## config.mk

```make
export PLATFORM = ihp-sg13g2
export DESIGN_NAME = hit_judge
export DESIGN_NICKNAME = d
export VERILOG_FILES = /design/src/rtl/hit_judge.sv
export SDC_FILE = /design/constraint.sdc
export NUM_CORES = 1
export LEC_CHECK = 0
export BUFFER_PORTS_ARGS = -buffer_cell sg13g2_buf_2
export CAP_MARGIN = 40
export CELL_PAD_IN_SITES_DETAIL_PLACEMENT = 1
export CELL_PAD_IN_SITES_GLOBAL_PLACEMENT = 1
export CORE_MARGIN = 18
export CORE_UTILIZATION = 40
export DETAILED_ROUTE_END_ITERATION = 12
export PLACE_DENSITY_LB_ADDON = 0.1
export SETUP_SLACK_MARGIN = 0.05
export SLEW_MARGIN = 30
export SYNTH_ARGS = -nofsm -noshare
export SYNTH_HDL_FRONTEND = slang
export SYNTH_SLANG_ARGS = --single-unit
```

## constraint.sdc

```tcl
create_clock -name clk -period 4.82 [get_ports clk]
set_input_delay 0.482 -clock clk [delete_from_list [all_inputs] [get_ports clk]]
set_output_delay 0.482 -clock clk [all_outputs]
set_load 0.03 [all_outputs]
```

## src/rtl/hit_judge.sv

```systemverilog
// Hit judge: debounces pad buttons, judges presses against lane arrows and
// serialises the resulting hit/miss events into separated pulses for score.
module hit_judge #(
  parameter int                  NUM_LANES       = 4,
  parameter int                  DEBOUNCE_CYCLES = 500000,
  parameter int                  PULSE_CYCLES    = 2,
  parameter int                  GAP_CYCLES      = 2,
  parameter int                  PEND_BITS       = 4,
  parameter int                  STATE_BITS      = 2,
  parameter logic [STATE_BITS:0] STATE_RESET     = 3'd0,
  parameter logic [STATE_BITS:0] STATE_GAME      = 3'd2
) (
  input  logic                  clk,
  input  logic                  rst_n,
  input  logic [STATE_BITS:0]   state,
  input  logic [NUM_LANES-1:0]  buttons,
  input  logic [NUM_LANES-1:0]  arrow_in_zone,
  input  logic [NUM_LANES-1:0]  arrow_passed,
  output logic [NUM_LANES-1:0]  arrow_clear,
  output logic                  correctHit,
  output logic                  incorrectHit,
  output logic                  overflow
);

  localparam int DBW    = $clog2(DEBOUNCE_CYCLES + 1);
  localparam int PH_MAX = (PULSE_CYCLES > GAP_CYCLES) ? PULSE_CYCLES : GAP_CYCLES;
  localparam int PHW    = (PH_MAX > 1) ? $clog2(PH_MAX) : 1;
  localparam int CNTW   = $clog2(NUM_LANES + 1);
  localparam int SW     = PEND_BITS + CNTW + 1;

  localparam logic [DBW-1:0]       DB_LAST    = DBW'(DEBOUNCE_CYCLES - 1);
  localparam logic [PHW-1:0]       PULSE_LAST = PHW'(PULSE_CYCLES - 1);
  localparam logic [PHW-1:0]       GAP_LAST   = PHW'(GAP_CYCLES - 1);
  localparam logic [PEND_BITS-1:0] PEND_MAX   = '1;

  typedef enum logic [1:0] {IDLE = 2'd0, HIGH = 2'd1, GAP = 2'd2} fsm_t;

  function automatic logic [CNTW-1:0] popcount(input logic [NUM_LANES-1:0] v);
    logic [CNTW-1:0] n;
    n = '0;
    for (int i = 0; i < NUM_LANES; i++) n = n + CNTW'(v[i]);
    return n;
  endfunction

  // Returns {saturated, next_count}; decrement is only requested when cur > 0.
  function automatic logic [PEND_BITS:0] pend_next(input logic [PEND_BITS-1:0] cur,
                                                   input logic [CNTW-1:0] add,
                                                   input logic dec);
    logic [SW-1:0] sum;
    sum = SW'(cur) + SW'(add) - SW'(dec);
    if (sum > SW'(PEND_MAX)) return {1'b1, PEND_MAX};
    else                     return {1'b0, sum[PEND_BITS-1:0]};
  endfunction

  logic [NUM_LANES-1:0] sync1_r, sync2_r, stable_r, press_r;
  logic [DBW-1:0]       db_cnt_r [NUM_LANES];
  logic [NUM_LANES-1:0] hit_s, miss_s, clear_r;
  logic [CNTW-1:0]      new_c_s, new_i_s;
  logic [PEND_BITS-1:0] pend_c_r, pend_i_r;
  logic [PEND_BITS:0]   pc_nx_s, pi_nx_s;
  logic                 ovf_r, in_game_s, in_reset_s;
  fsm_t                 fsm_r, fsm_n_s;
  logic [PHW-1:0]       ph_r, ph_n_s;
  logic                 chit_r, ihit_r, chit_n_s, ihit_n_s, dec_c_s, dec_i_s;

  // Synchronizer, debounce counters and press edge detection per lane
  always_ff @(posedge clk or negedge rst_n) begin
    if (!rst_n) begin
      sync1_r  <= '0;
      sync2_r  <= '0;
      stable_r <= '0;
      press_r  <= '0;
      for (int i = 0; i < NUM_LANES; i++) db_cnt_r[i] <= '0;
    end else begin
      sync1_r <= buttons;
      sync2_r <= sync1_r;
      press_r <= '0;
      for (int i = 0; i < NUM_LANES; i++) begin
        if (sync2_r[i] != stable_r[i]) begin
          if (db_cnt_r[i] == DB_LAST) begin
            db_cnt_r[i] <= '0;
            stable_r[i] <= sync2_r[i];
            press_r[i]  <= sync2_r[i];
          end else begin
            db_cnt_r[i] <= db_cnt_r[i] + 1'b1;
          end
        end else begin
          db_cnt_r[i] <= '0;
        end
      end
    end
  end

  assign in_game_s  = (state == STATE_GAME);
  assign in_reset_s = (state == STATE_RESET);
  // A hit on a lane suppresses the pass-miss of that same lane.
  assign hit_s   = press_r & arrow_in_zone & {NUM_LANES{in_game_s}};
  assign miss_s  = ((press_r & ~arrow_in_zone) | (arrow_passed & ~(press_r & arrow_in_zone)))
                   & {NUM_LANES{in_game_s}};
  assign new_c_s = popcount(hit_s);
  assign new_i_s = popcount(miss_s);
  assign pc_nx_s = pend_next(pend_c_r, new_c_s, dec_c_s);
  assign pi_nx_s = pend_next(pend_i_r, new_i_s, dec_i_s);

  // Pending counters, sticky overflow and arrow removal strobe
  always_ff @(posedge clk or negedge rst_n) begin
    if (!rst_n) begin
      pend_c_r <= '0;
      pend_i_r <= '0;
      ovf_r    <= 1'b0;
      clear_r  <= '0;
    end else if (in_reset_s) begin
      pend_c_r <= '0;
      pend_i_r <= '0;
      ovf_r    <= 1'b0;
      clear_r  <= '0;
    end else begin
      pend_c_r <= pc_nx_s[PEND_BITS-1:0];
      pend_i_r <= pi_nx_s[PEND_BITS-1:0];
      ovf_r    <= ovf_r | pc_nx_s[PEND_BITS] | pi_nx_s[PEND_BITS];
      clear_r  <= hit_s;
    end
  end

  // Output FSM state and registered pulse outputs
  always_ff @(posedge clk or negedge rst_n) begin
    if (!rst_n) begin
      fsm_r  <= IDLE;
      ph_r   <= '0;
      chit_r <= 1'b0;
      ihit_r <= 1'b0;
    end else begin
      fsm_r  <= fsm_n_s;
      ph_r   <= ph_n_s;
      chit_r <= chit_n_s;
      ihit_r <= ihit_n_s;
    end
  end

  // Next-state logic: misses drain before hits, each pulse followed by a gap
  always_comb begin
    fsm_n_s  = fsm_r;
    ph_n_s   = ph_r;
    chit_n_s = 1'b0;
    ihit_n_s = 1'b0;
    dec_c_s  = 1'b0;
    dec_i_s  = 1'b0;
    if (in_reset_s) begin
      fsm_n_s = IDLE;
      ph_n_s  = '0;
    end else begin
      case (fsm_r)
        IDLE: begin
          ph_n_s = '0;
          if (pend_i_r != '0) begin
            dec_i_s  = 1'b1;
            ihit_n_s = 1'b1;
            fsm_n_s  = HIGH;
          end else if (pend_c_r != '0) begin
            dec_c_s  = 1'b1;
            chit_n_s = 1'b1;
            fsm_n_s  = HIGH;
          end else begin
            fsm_n_s = IDLE;
          end
        end
        HIGH: begin
          if (ph_r == PULSE_LAST) begin
            ph_n_s  = '0;
            fsm_n_s = GAP;
          end else begin
            ph_n_s   = ph_r + 1'b1;
            chit_n_s = chit_r;
            ihit_n_s = ihit_r;
          end
        end
        GAP: begin
          if (ph_r == GAP_LAST) begin
            ph_n_s  = '0;
            fsm_n_s = IDLE;
          end else begin
            ph_n_s = ph_r + 1'b1;
          end
        end
        default: begin
          fsm_n_s = IDLE;
          ph_n_s  = '0;
        end
      endcase
    end
  end

  assign arrow_clear  = clear_r;
  assign correctHit   = chit_r;
  assign incorrectHit = ihit_r;
  assign overflow     = ovf_r;

endmodule

```

==> results of run 1 <==
## metrics by stage
stage                     total power [W]  worst slack, ns  std cells
after floorplan                   0.00154             3.03        565
after global placement            0.00160             2.74        590
after detailed placement          0.00160             2.65        590
after CTS                         0.00237             2.98        609
after global routing              0.00243             2.80        609
final                             0.00235             2.94        609
## placed cells by master (no fill, tap or decap), types with 3 or more instances in the layout
master,n
o21ai_1,13
nor4_1,17
inv_1,31
mux2_1,8
nor2b_1,11
dfrbpq_1,110
buf_1,23
buf_16,16
nor3_1,13
or4_1,3
a22oi_1,5
nand2b_1,12
xnor2_1,51
and4_1,15
xor2_1,37
buf_2,23
a21oi_1,7
nand2_1,34
a221oi_1,7
and3_1,5
nor2_1,103
nand4_1,5
and2_1,18
or2_1,9
nand3_1,24
## sequential cells by signal, summed over array words and instances (netlist names), 2 cells and up
| register | flops |
|---|---|
| press_r | 4 |
| sync1_r | 4 |
| stable_r | 4 |
| db_cnt_r | 76 |
| pend_c_r | 4 |
| pend_i_r | 4 |
| fsm_r | 2 |
| arrow_clear | 4 |
| sync2_r | 4 |
## area by class of cell
type,count,area share (%)
Sequential cell,110,49.4
Clock buffer,17,6.87
Multi-Input combinational cell,405,38.7
Clock inverter,2,0.0998
Timing Repair Buffer,46,3.44
Inverter,29,1.45
## Yosys cell counts (12+ instances only)
library cell	instances	area [um^2]
dfrbpq_1	110	5390
nor3_1	13	118
nand2b_1	12	109
nor4_1	17	185
and2_1	18	163
nor2_1	103	748
xor2_1	37	537
xnor2_1	51	740
and4_1	15	218
buf_1	13	94.3
o21ai_1	13	118
nand3_1	24	218
inv_1	29	158
nand2_1	34	247
## power by group
part	switching (W)	internal, W
registers	0.0000346	0.00131
clock network	0.000263	0.000498
logic	0.000141	0.000104
## critical path, delay by kind of cell
| family | cells | cell delay [ns] |
|---|---|---|
| buf+inv | 1 | 0.07 |
| simple gates | 2 | 0.56 |
| compound gates | 4 | 0.51 |
| xor+xnor | 2 | 0.42 |
## final timing paths
check / start / to / slack [ns]
min in group asynchronous: rst_n / db_cnt_r[23] / 0.40
min reg2reg: sync1_r[2] / sync2_r[2] / 0.19
max: state[2] / pend_c_r[2] / 2.94
min: sync1_r[2] / sync2_r[2] / 0.19
max reg2reg: pend_i_r[1] / pend_c_r[2] / 2.98
max in group asynchronous: rst_n / db_cnt_r[56] / 3.42
## logic make-up (layout without fill, tap and decap cells)
| kind of cell | count (synthesis) | in the layout | share of synthesized area [%] |
|---|---|---|---|
| AO/OA/AOI/OAI | 34 | 34 | 3.66 |
| multiplexers | 8 | 8 | 1.46 |
| AND/OR/NAND/NOR | 275 | 275 | 24.4 |
| buffers and inverters | 50 | 94 | 3.55 |
| flip-flops | 110 | 110 | 54.1 |
| XOR/XNOR | 88 | 88 | 12.8 |
## layer usage
layer   global-route usage, %  vias up  wire length (um)
Metal2                   15.2     1717              8820
Metal5                      0        -                 0
Metal4                      0        0               112
Metal3                   8.84       28              6480
Metal1                      -     2045                 -
==> impl_metrics.tcl, run 1 <==
set metrics [dict create \
    rsz0062_at_grt "false" \
    hold_depth 0 \
    cts.repair.resized 0 \
    fin_util_pct 44.7 \
    gr-total-overflow 0 \
    drv_fanout 1 \
    grt_pass1_vias 4131 \
    critPathSlowestCell "nand4_1" \
    clock_latency_ns 0.30 \
    finalInstanceArea_mm2 0.0109 \
    ys_types 33 \
    die_width_um 194 \
    setup_viol 0 \
    tap_cells 0 \
    grt_antenna_before_repair 0 \
    n_antenna_cell 0 \
    gp_congestion 0.452 \
    num_vias 3790 \
    syn_area_mm2 0.00997 \
    ys_ff_latch 110 \
    critical_path_class "in -> reg" \
    max_cap_viol_count 0 \
    syn_inst 565 \
    min_path_type "reg -> reg" \
    period_share_pct 38.9 \
    grt_first_pass_wirelength_um 25500 \
    dr.pass1.iters 4 \
    max_freq_mhz 533 \
    p_per_area_mw_per_mm2 215 \
    synthFlopType "dfrbpq_1" \
    design.die.area_mm2 0.0376 \
    track_usage_pct 5.84 \
    portBuffers 23 \
    tns_ns 0 \
    die_height_um 194 \
    initial_core_util_pct 40.8 \
    cts_hold_buf 0 \
    syn_area_per_cell_um2 17.6 \
    vias_per_cell 6.22 \
    critPathRequiredTime_ns 4.99 \
    ys_seq_area_share_pct 54.1 \
    drtIter0Drc 148 \
    seqCellArea_mm2 0.00539 \
    io_pins 24 \
    hold_slack_ns 0.190 \
    cts.clk_slew.worst_paths_ns 0.03 \
    rows 41 \
    syn_to_final_growth_pct 9.43 \
    max_slew_margin_pct 85.1 \
    worst-path-max-fanout 7 \
    max_stage_delay_ns 0.39 \
    cts_tree "done" \
    cts_buffer_depth 2 \
    power_leakage_nw 848 \
    cts_num_sinks 110 \
    cts_setup_buffers 0 \
    routedWlPerCell_um 25.3 \
    final_hold_viol_count 0 \
    finalCriticalPeriod_ns 1.88 \
    finClkSkew_ns 0.00585 \
    drive_above_1_share_pct 7.39 \
    cp-end-kind "register" \
    vdd_drop_max_mv 2.37 \
    numCtsBuffers 17 \
    nFillCells 1595 \
    rr_worst_depth 8 \
    syn_nets 582 \
    worstMarginPinSlew_ns 0.374 \
    critPathArrivalTime_ns 2.04 \
    grt_start_max_net_pins 17 \
    violations "max-fanout violations" \
    status "complete, but fails checks" \
    core-area_mm2 0.0244 \
    critPathLaunchType "input port" \
    wl_um 15400 \
    hpwl_um 11400 \
    h-tree-depth 4 \
    cts-root-buf "buf_8" \
    path_cells "buf_2 > nor2_1 > nand4_1 > xor2_1 > xnor2_1 > a21oi_2 > a21oi_1 > o21ai_1 > a221oi_1" \
    fin_nets 626 \
    multi_input_area_mm2 0.00422 \
    route.detailed.drc 0 \
    yosys_warnings 1 \
    ant_nets 0 \
    drv_slew 0 \
    dpl-instance-area_mm2 0.0101 \
]
Power figures use the tool's default switching activity.
==> inputs of run 2 (changes only) <==
==> constraint.sdc (replaced) <==
create_clock -name clk -period 1.9 [get_ports clk]
set_input_delay 0.19 -clock clk [delete_from_list [all_inputs] [get_ports clk]]
set_output_delay 0.19 -clock clk [all_outputs]
set_load 0.03 [all_outputs]
==> run 2 against run 1 <==
Compared with the run above:
- the run still ends with max-fanout violations unresolved
- final cell count rose by 3.4%
- hold slack got worse by 0.083 ns
- cell area increased by 1.8%
- flip-flop and latch count unchanged
- largest power group unchanged
- routed wire length down 0.17%
- sequential power rose to 2.5 times the previous value
- count of clock-buffer cells in the layout unchanged
- die area unchanged
- largest cell class unchanged
- critical path depth unchanged
==> impl_metrics.tcl, run 2 (same netlist as run 1, synthesis figures left out) <==
set metrics [dict create \
    cp-end-kind "register" \
    max_cap_viol_count 0 \
    layout_commonest_cell "dfrbpq_1" \
    largest_register_ffs 76 \
    period_share_pct 95.4 \
    r2r_end "pend_c_r[1]" \
    cts-root-buf "buf_8" \
    tns_ns 0 \
    hold_depth 2 \
    core-area_mm2 0.0244 \
    violations "max-fanout violations" \
    wl_metal4_um 97 \
    portBuffers 23 \
    routedWlPerCell_um 24.4 \
    rr_worst_depth 9 \
    worstReg2RegStart "pend_i_r[2]" \
    gp_congestion 0.450 \
    drtIter0Drc 136 \
    vdd_drop_max_mv 4.93 \
    hold_start "arrow_in_zone[3]" \
    worstMarginPinSlew_ns 0.294 \
    num_vias 3904 \
    drive_above_1_share_pct 7.46 \
    die_height_um 194 \
    clock_latency_ns 0.31 \
    fin_nets 647 \
    vias_per_cell 6.20 \
    design.die.area_mm2 0.0376 \
    finalCriticalPeriod_ns 1.81 \
    wl_metal3_um 6790 \
    whs_endpoint "arrow_clear[3]" \
    timing.reg2reg.setup_slack_ns 0.09 \
    grt_start_max_net_pins 17 \
    die_width_um 194 \
    worst-path-max-fanout 5 \
    dr.pass1.iters 4 \
    post-route-worst-setup-slack_ns 0.0867 \
    finClkSkew_ns 0.0128 \
    drv_fanout 1 \
    cts_num_sinks 110 \
    rows 41 \
    critPathRequiredTime_ns 2.06 \
    grt_first_pass_wirelength_um 25900 \
    critPathLaunchType "register" \
    ant_nets 0 \
    max_freq_mhz 551 \
    setup_viol 0 \
    wl_um 15400 \
    final_hold_viol_count 0 \
    grt_antenna_before_repair 0 \
    pre_cts_ws_ns 0.0695 \
    track_usage_pct 5.88 \
    max_slew_margin_pct 88.3 \
    min_path_type "in -> reg" \
    wl_metal2_um 8500 \
    hpwl_um 11500 \
    p_per_area_mw_per_mm2 536 \
    h-tree-depth 4 \
    numCtsBuffers 17 \
    critical_path_class "reg -> reg" \
    drv_slew 0 \
    gr-total-overflow 0 \
    cts_tree "done" \
    final_cell_mix "110 x dfrbpq_1, 103 x nor2_1, 51 x xnor2_1" \
    n_antenna_cell 0 \
    initial_core_util_pct 40.8 \
    power_w 0.00595 \
    critPathArrivalTime_ns 1.97 \
    regMostFlops "db_cnt_r" \
    power_leakage_nw 831 \
    io_pins 24 \
    grt_pass1_vias 4282 \
    cts_buffer_depth 2 \
    status "complete, but fails checks" \
    rsz0062_at_grt "false" \
    route.detailed.drc 0 \
    cts.clk_slew.worst_paths_ns 0.03 \
    hold_slack_ns 0.108 \
    dr.max_layer_used "Metal4" \
    syn_to_final_growth_pct 11.5 \
    tap_cells 0 \
]
## run 2: metrics by stage
stage	utilization (%)	std cells	instance area, um^2
final	45.5	630	11100
after global routing	45.5	630	11100
after CTS	45.3	624	11100
after detailed placement	41.9	601	10200
after global placement	41.9	601	10200
after floorplan	-	565	9970
## run 2: worst max-delay path, stage by stage, from the launching register on
cell and delay (ns):
dfrbpq_1 0.21, or4_1 0.26, nor4_2 0.25, buf_1 0.13
buf_1 0.10, nor3_1 0.05, or2_1 0.10, a22oi_1 0.21
mux2_1 0.22, a221oi_1 0.15
## run 2: layout make-up
| type | instances | area, um^2 |
|---|---|---|
| repair buffers | 67 | 566 |
| clock inverters | 2 | 10.9 |
| flip-flops and latches | 110 | 5390 |
| fillers | 1613 | 13300 |
| clock buffers | 17 | 749 |
| inverters | 29 | 158 |
| multi-input cells | 405 | 4230 |
## run 2: where the power goes
part	switching, W	internal [W]	total (W)
clock	0.000644	0.00126	0.00191
sequential	0.0000818	0.00331	0.00340
combinational	0.000367	0.000282	0.000649
total	0.00109	0.00486	0.00595
## run 2: worst max-delay path by stage
stage | start | endpoint | slack (ns) | cells past startpoint
floorplan | db_cnt_r[57] | db_cnt_r[74] | 0.32 | 9
global placement | arrow_in_zone[1] | overflow | 0.10 | 9
detailed placement | arrow_in_zone[3] | overflow | 0.07 | 9
CTS | press_r[3] | overflow | 0.07 | 8
global route | pend_i_r[2] | pend_c_r[2] | 0.02 | 8
finish | pend_i_r[2] | pend_c_r[1] | 0.09 | 9
## run 2: routing by layer
metal	vias to the layer above	global-route usage, %
Metal1	2101	-
Metal2	1775	14.7
Metal4	0	0.0711
Metal5	-	0
Metal3	28	9.32
## run 2: what timing repair did
item | CTS | global route
hold endpoints to repair | 4 | 0
gates resized for setup | 0 | 1
setup buffers | 0 | 6
hold buffers | 4 | 0
endpoints found under the setup margin | 0 | 9
==> inputs of run 3 (changes only) <==
--- a/config.mk
+++ b/config.mk
@@ -5,6 +5,7 @@
 export SDC_FILE = /design/constraint.sdc
 export NUM_CORES = 1
 export LEC_CHECK = 0
+export ABC_AREA = 1
 export BUFFER_PORTS_ARGS = -buffer_cell sg13g2_buf_2
 export CAP_MARGIN = 40
 export CELL_PAD_IN_SITES_DETAIL_PLACEMENT = 1
==> run 3 against run 2 <==
Compared with the run above:
- the flow still finishes with violations (max-fanout violations)
- power decreased by 2.2%
- critical endpoint is now db_cnt_r[56]
- highest routed layer unchanged
- global-route usage fell by 0.10 points
- hold slack lost 0.0071 ns
- synthesized cell count up 1.4%
==> impl_metrics.tcl, run 3 <==
set metrics [dict create \
    grt_antenna_before_repair 0 \
    place_inst 618 \
    route.detailed.drc 0 \
    p_per_area_mw_per_mm2 530 \
    fin_cells 699 \
    gr-total-overflow 0 \
    synth_top_cell_by_area "dfrbpq_1" \
    seqCellArea_mm2 0.00540 \
    gp_congestion 0.476 \
    yosysMostFrequentCell "dfrbpq_1" \
    wl_metal2_um 8830 \
    final_cell_mix "105 x dfrbpq_1, 101 x nor2_1, 84 x buf_1" \
    yosys_warnings 1 \
    syn_nets 590 \
    rows 40 \
    hpwl_um 10900 \
    routedWlPerCell_um 21.8 \
    ys_seq_area_share_pct 57.7 \
    synthFlopType "dfrbpq_1" \
    cts_num_sinks 110 \
    syn_area_per_cell_um2 16.3 \
    ys_types 26 \
    wl_metal4_um 64 \
    wl_metal3_um 6350 \
    vdd_drop_max_mv 4.24 \
    power_leakage_nw 744 \
    status "complete, but fails checks" \
    cts-root-buf "buf_8" \
    die_width_um 189 \
    max_cap_viol_count 0 \
    critPathArrivalTime_ns 1.92 \
    largest_register_ffs 76 \
    critPathLaunchType "register" \
    worst-path-max-fanout 3 \
    wl_um 15200 \
    power_w 0.00583 \
    critical_path_class "reg -> reg" \
    core-area_mm2 0.0230 \
    drv_fanout 1 \
    drv_slew 0 \
    n_antenna_cell 0 \
    multi_input_area_mm2 0.00348 \
    portBuffers 23 \
    vias_per_cell 5.68 \
    period_share_pct 92.2 \
    drtIter0Drc 145 \
    p_int_w 0.00480 \
    p_seq_share_pct 57.6 \
    setup_viol 0 \
    timing.reg2reg.setup_slack_ns 0.15 \
    final_hold_viol_count 0 \
    worstMarginPinSlew_ns 0.248 \
    synth_top_area_share_pct 57.7 \
    layout_commonest_cell "dfrbpq_1" \
    h-tree-depth 4 \
    max_freq_mhz 571 \
    io_pins 24 \
    grt_pass1_vias 4113 \
    tap_cells 0 \
    design.die.area_mm2 0.0356 \
    clock_latency_ns 0.30 \
    cts_buffer_depth 2 \
    grt_start_max_net_pins 17 \
    power_switching_share_pct 17.7 \
    grt_first_pass_wirelength_um 24100 \
    critPathRequiredTime_ns 2.07 \
    nFillCells 1557 \
    fin_nets 716 \
    violations "max-fanout violations" \
    initial_core_util_pct 40.6 \
    cts_tree "done" \
    pwr-share-clk_pct 32.8 \
    finClkSkew_ns 0.00447 \
    dr.pass1.iters 4 \
    synth.top_cells.by_area "dfrbpq_1 58%, nor2_1 8.1%, nor3_1 7.1%" \
    num_vias 3967 \
    syn_area_mm2 0.00934 \
    rsz0062_at_grt "true" \
    track_usage_pct 5.78 \
    p_switching_w 0.00103 \
    max_slew_margin_pct 90.1 \
    cts.clk_slew.worst_paths_ns 0.03 \
    combinationalPowerShare_pct 9.6 \
    synth_common_cells "110 x dfrbpq_1, 104 x nor2_1, 80 x inv_1, 73 x nor3_1, 39 x nand2_1" \
    drive_above_1_share_pct 17.6 \
    regMostFlops "db_cnt_r" \
    min_path_type "in -> reg" \
    numCtsBuffers 17 \
    ant_nets 0 \
    finalCriticalPeriod_ns 1.75 \
    syn_to_final_growth_pct 17.7 \
    die_height_um 189 \
    cp-end-kind "register" \
    hold_slack_ns 0.101 \
    tns_ns 0 \
    ys_ff_latch 110 \
    syn_inst 573 \
]
## run 3: changes by cell type in the layout (fill, tap and decap cells not counted), sizes merged, moves of 9 or more
| cell | change |
|---|---|
| and2 | -16 |
| and4 | -15 |
| buf | +45 |
| inv | +54 |
| nand2 | +40 |
| nor2 | +9 |
| nor2b | +14 |
| nor3 | +64 |
| nor4 | -9 |
| or2 | -9 |
| xnor2 | -44 |
| xor2 | -30 |
## run 3: power groups by stage
stage	clock network [W]	registers (W)	logic (W)
floorplan	0	0.00339	0.000376
global placement	0	0.00338	0.000532
detailed placement	0	0.00338	0.000544
CTS	0.00196	0.00335	0.000553
global route	0.00203	0.00336	0.000624
finish	0.00191	0.00336	0.000557
## run 3: through the flow
| step | utilization, % | setup WS, ns | area, um^2 |
|---|---|---|---|
| detailed placement | 42.2 | 0.0391 | 9700 |
| finish | 47.8 | 0.148 | 11000 |
| global route | 47.8 | -0.0249 | 11000 |
| global placement | 42.2 | 0.109 | 9700 |
| floorplan | - | 0.364 | 9340 |
| CTS | 45.8 | 0.100 | 10500 |
## run 3: cell families after synthesis
| family | Yosys count | share of synthesized area [%] |
|---|---|---|
| xor gates and xnor gates | 14 | 2.18 |
| buffers and inverters | 88 | 5.31 |
| AOI/OAI and AO/OA | 26 | 2.58 |
| DFF | 110 | 57.7 |
| and+or+nand+nor | 335 | 32.2 |
## run 3: path summary, 6_finish.rpt
path | startpoint | end | cells past startpoint
worst max-delay path | db_cnt_r[39] | db_cnt_r[56] | 18
worst min-delay path | arrow_in_zone[0] | arrow_clear[0] | 3
worst max register to register | db_cnt_r[39] | db_cnt_r[56] | 18
worst min register to register | sync1_r[3] | sync2_r[3] | 0
max in group asynchronous | rst_n | db_cnt_r[0] | 3
min in group asynchronous | rst_n | db_cnt_r[63] | 1
## run 3: final cells by class
type                    instances  share of cell area (%)
clock inverters                 2                  0.0990
inverters                      83                    4.16
flip-flops and latches        110                    49.1
clock buffers                  17                    6.82
repair buffers                112                    8.17
multi-input cells             375                    31.6
## run 3: critical path, cell delays in order, from the launching register on
cell	delay (ns)
dfrbpq_1	0.19
nand2_2	0.07
nor2b_2	0.08
nand2_2	0.07
nor2_2	0.09
nand2_2	0.06
nor2b_2	0.08
nand2_2	0.07
nor2_2	0.10
nand2_2	0.08
nor3_2	0.13
nand2_2	0.08
nor2b_2	0.08
nand2_2	0.09
nor3_2	0.14
nand2_2	0.08
inv_2	0.04
nor2_1	0.04
nor3_2	0.06
## run 3: what timing repair did
item                                    CTS  global route
gates resized for setup                   0            11
hold buffers                              4             0
setup buffers                             0            58
endpoints found under the setup margin    0            19
hold endpoints to repair                  4             0
## run 3: per-layer routing
metal / GRT usage (%) / share of wire, % / up-vias
Metal2: 14.7 / 58 / 1780
Metal1: - / - / 2172
Metal3: 9.07 / 42 / 15
Metal4: 0 / 0.42 / 0
Metal5: 0 / 0 / -
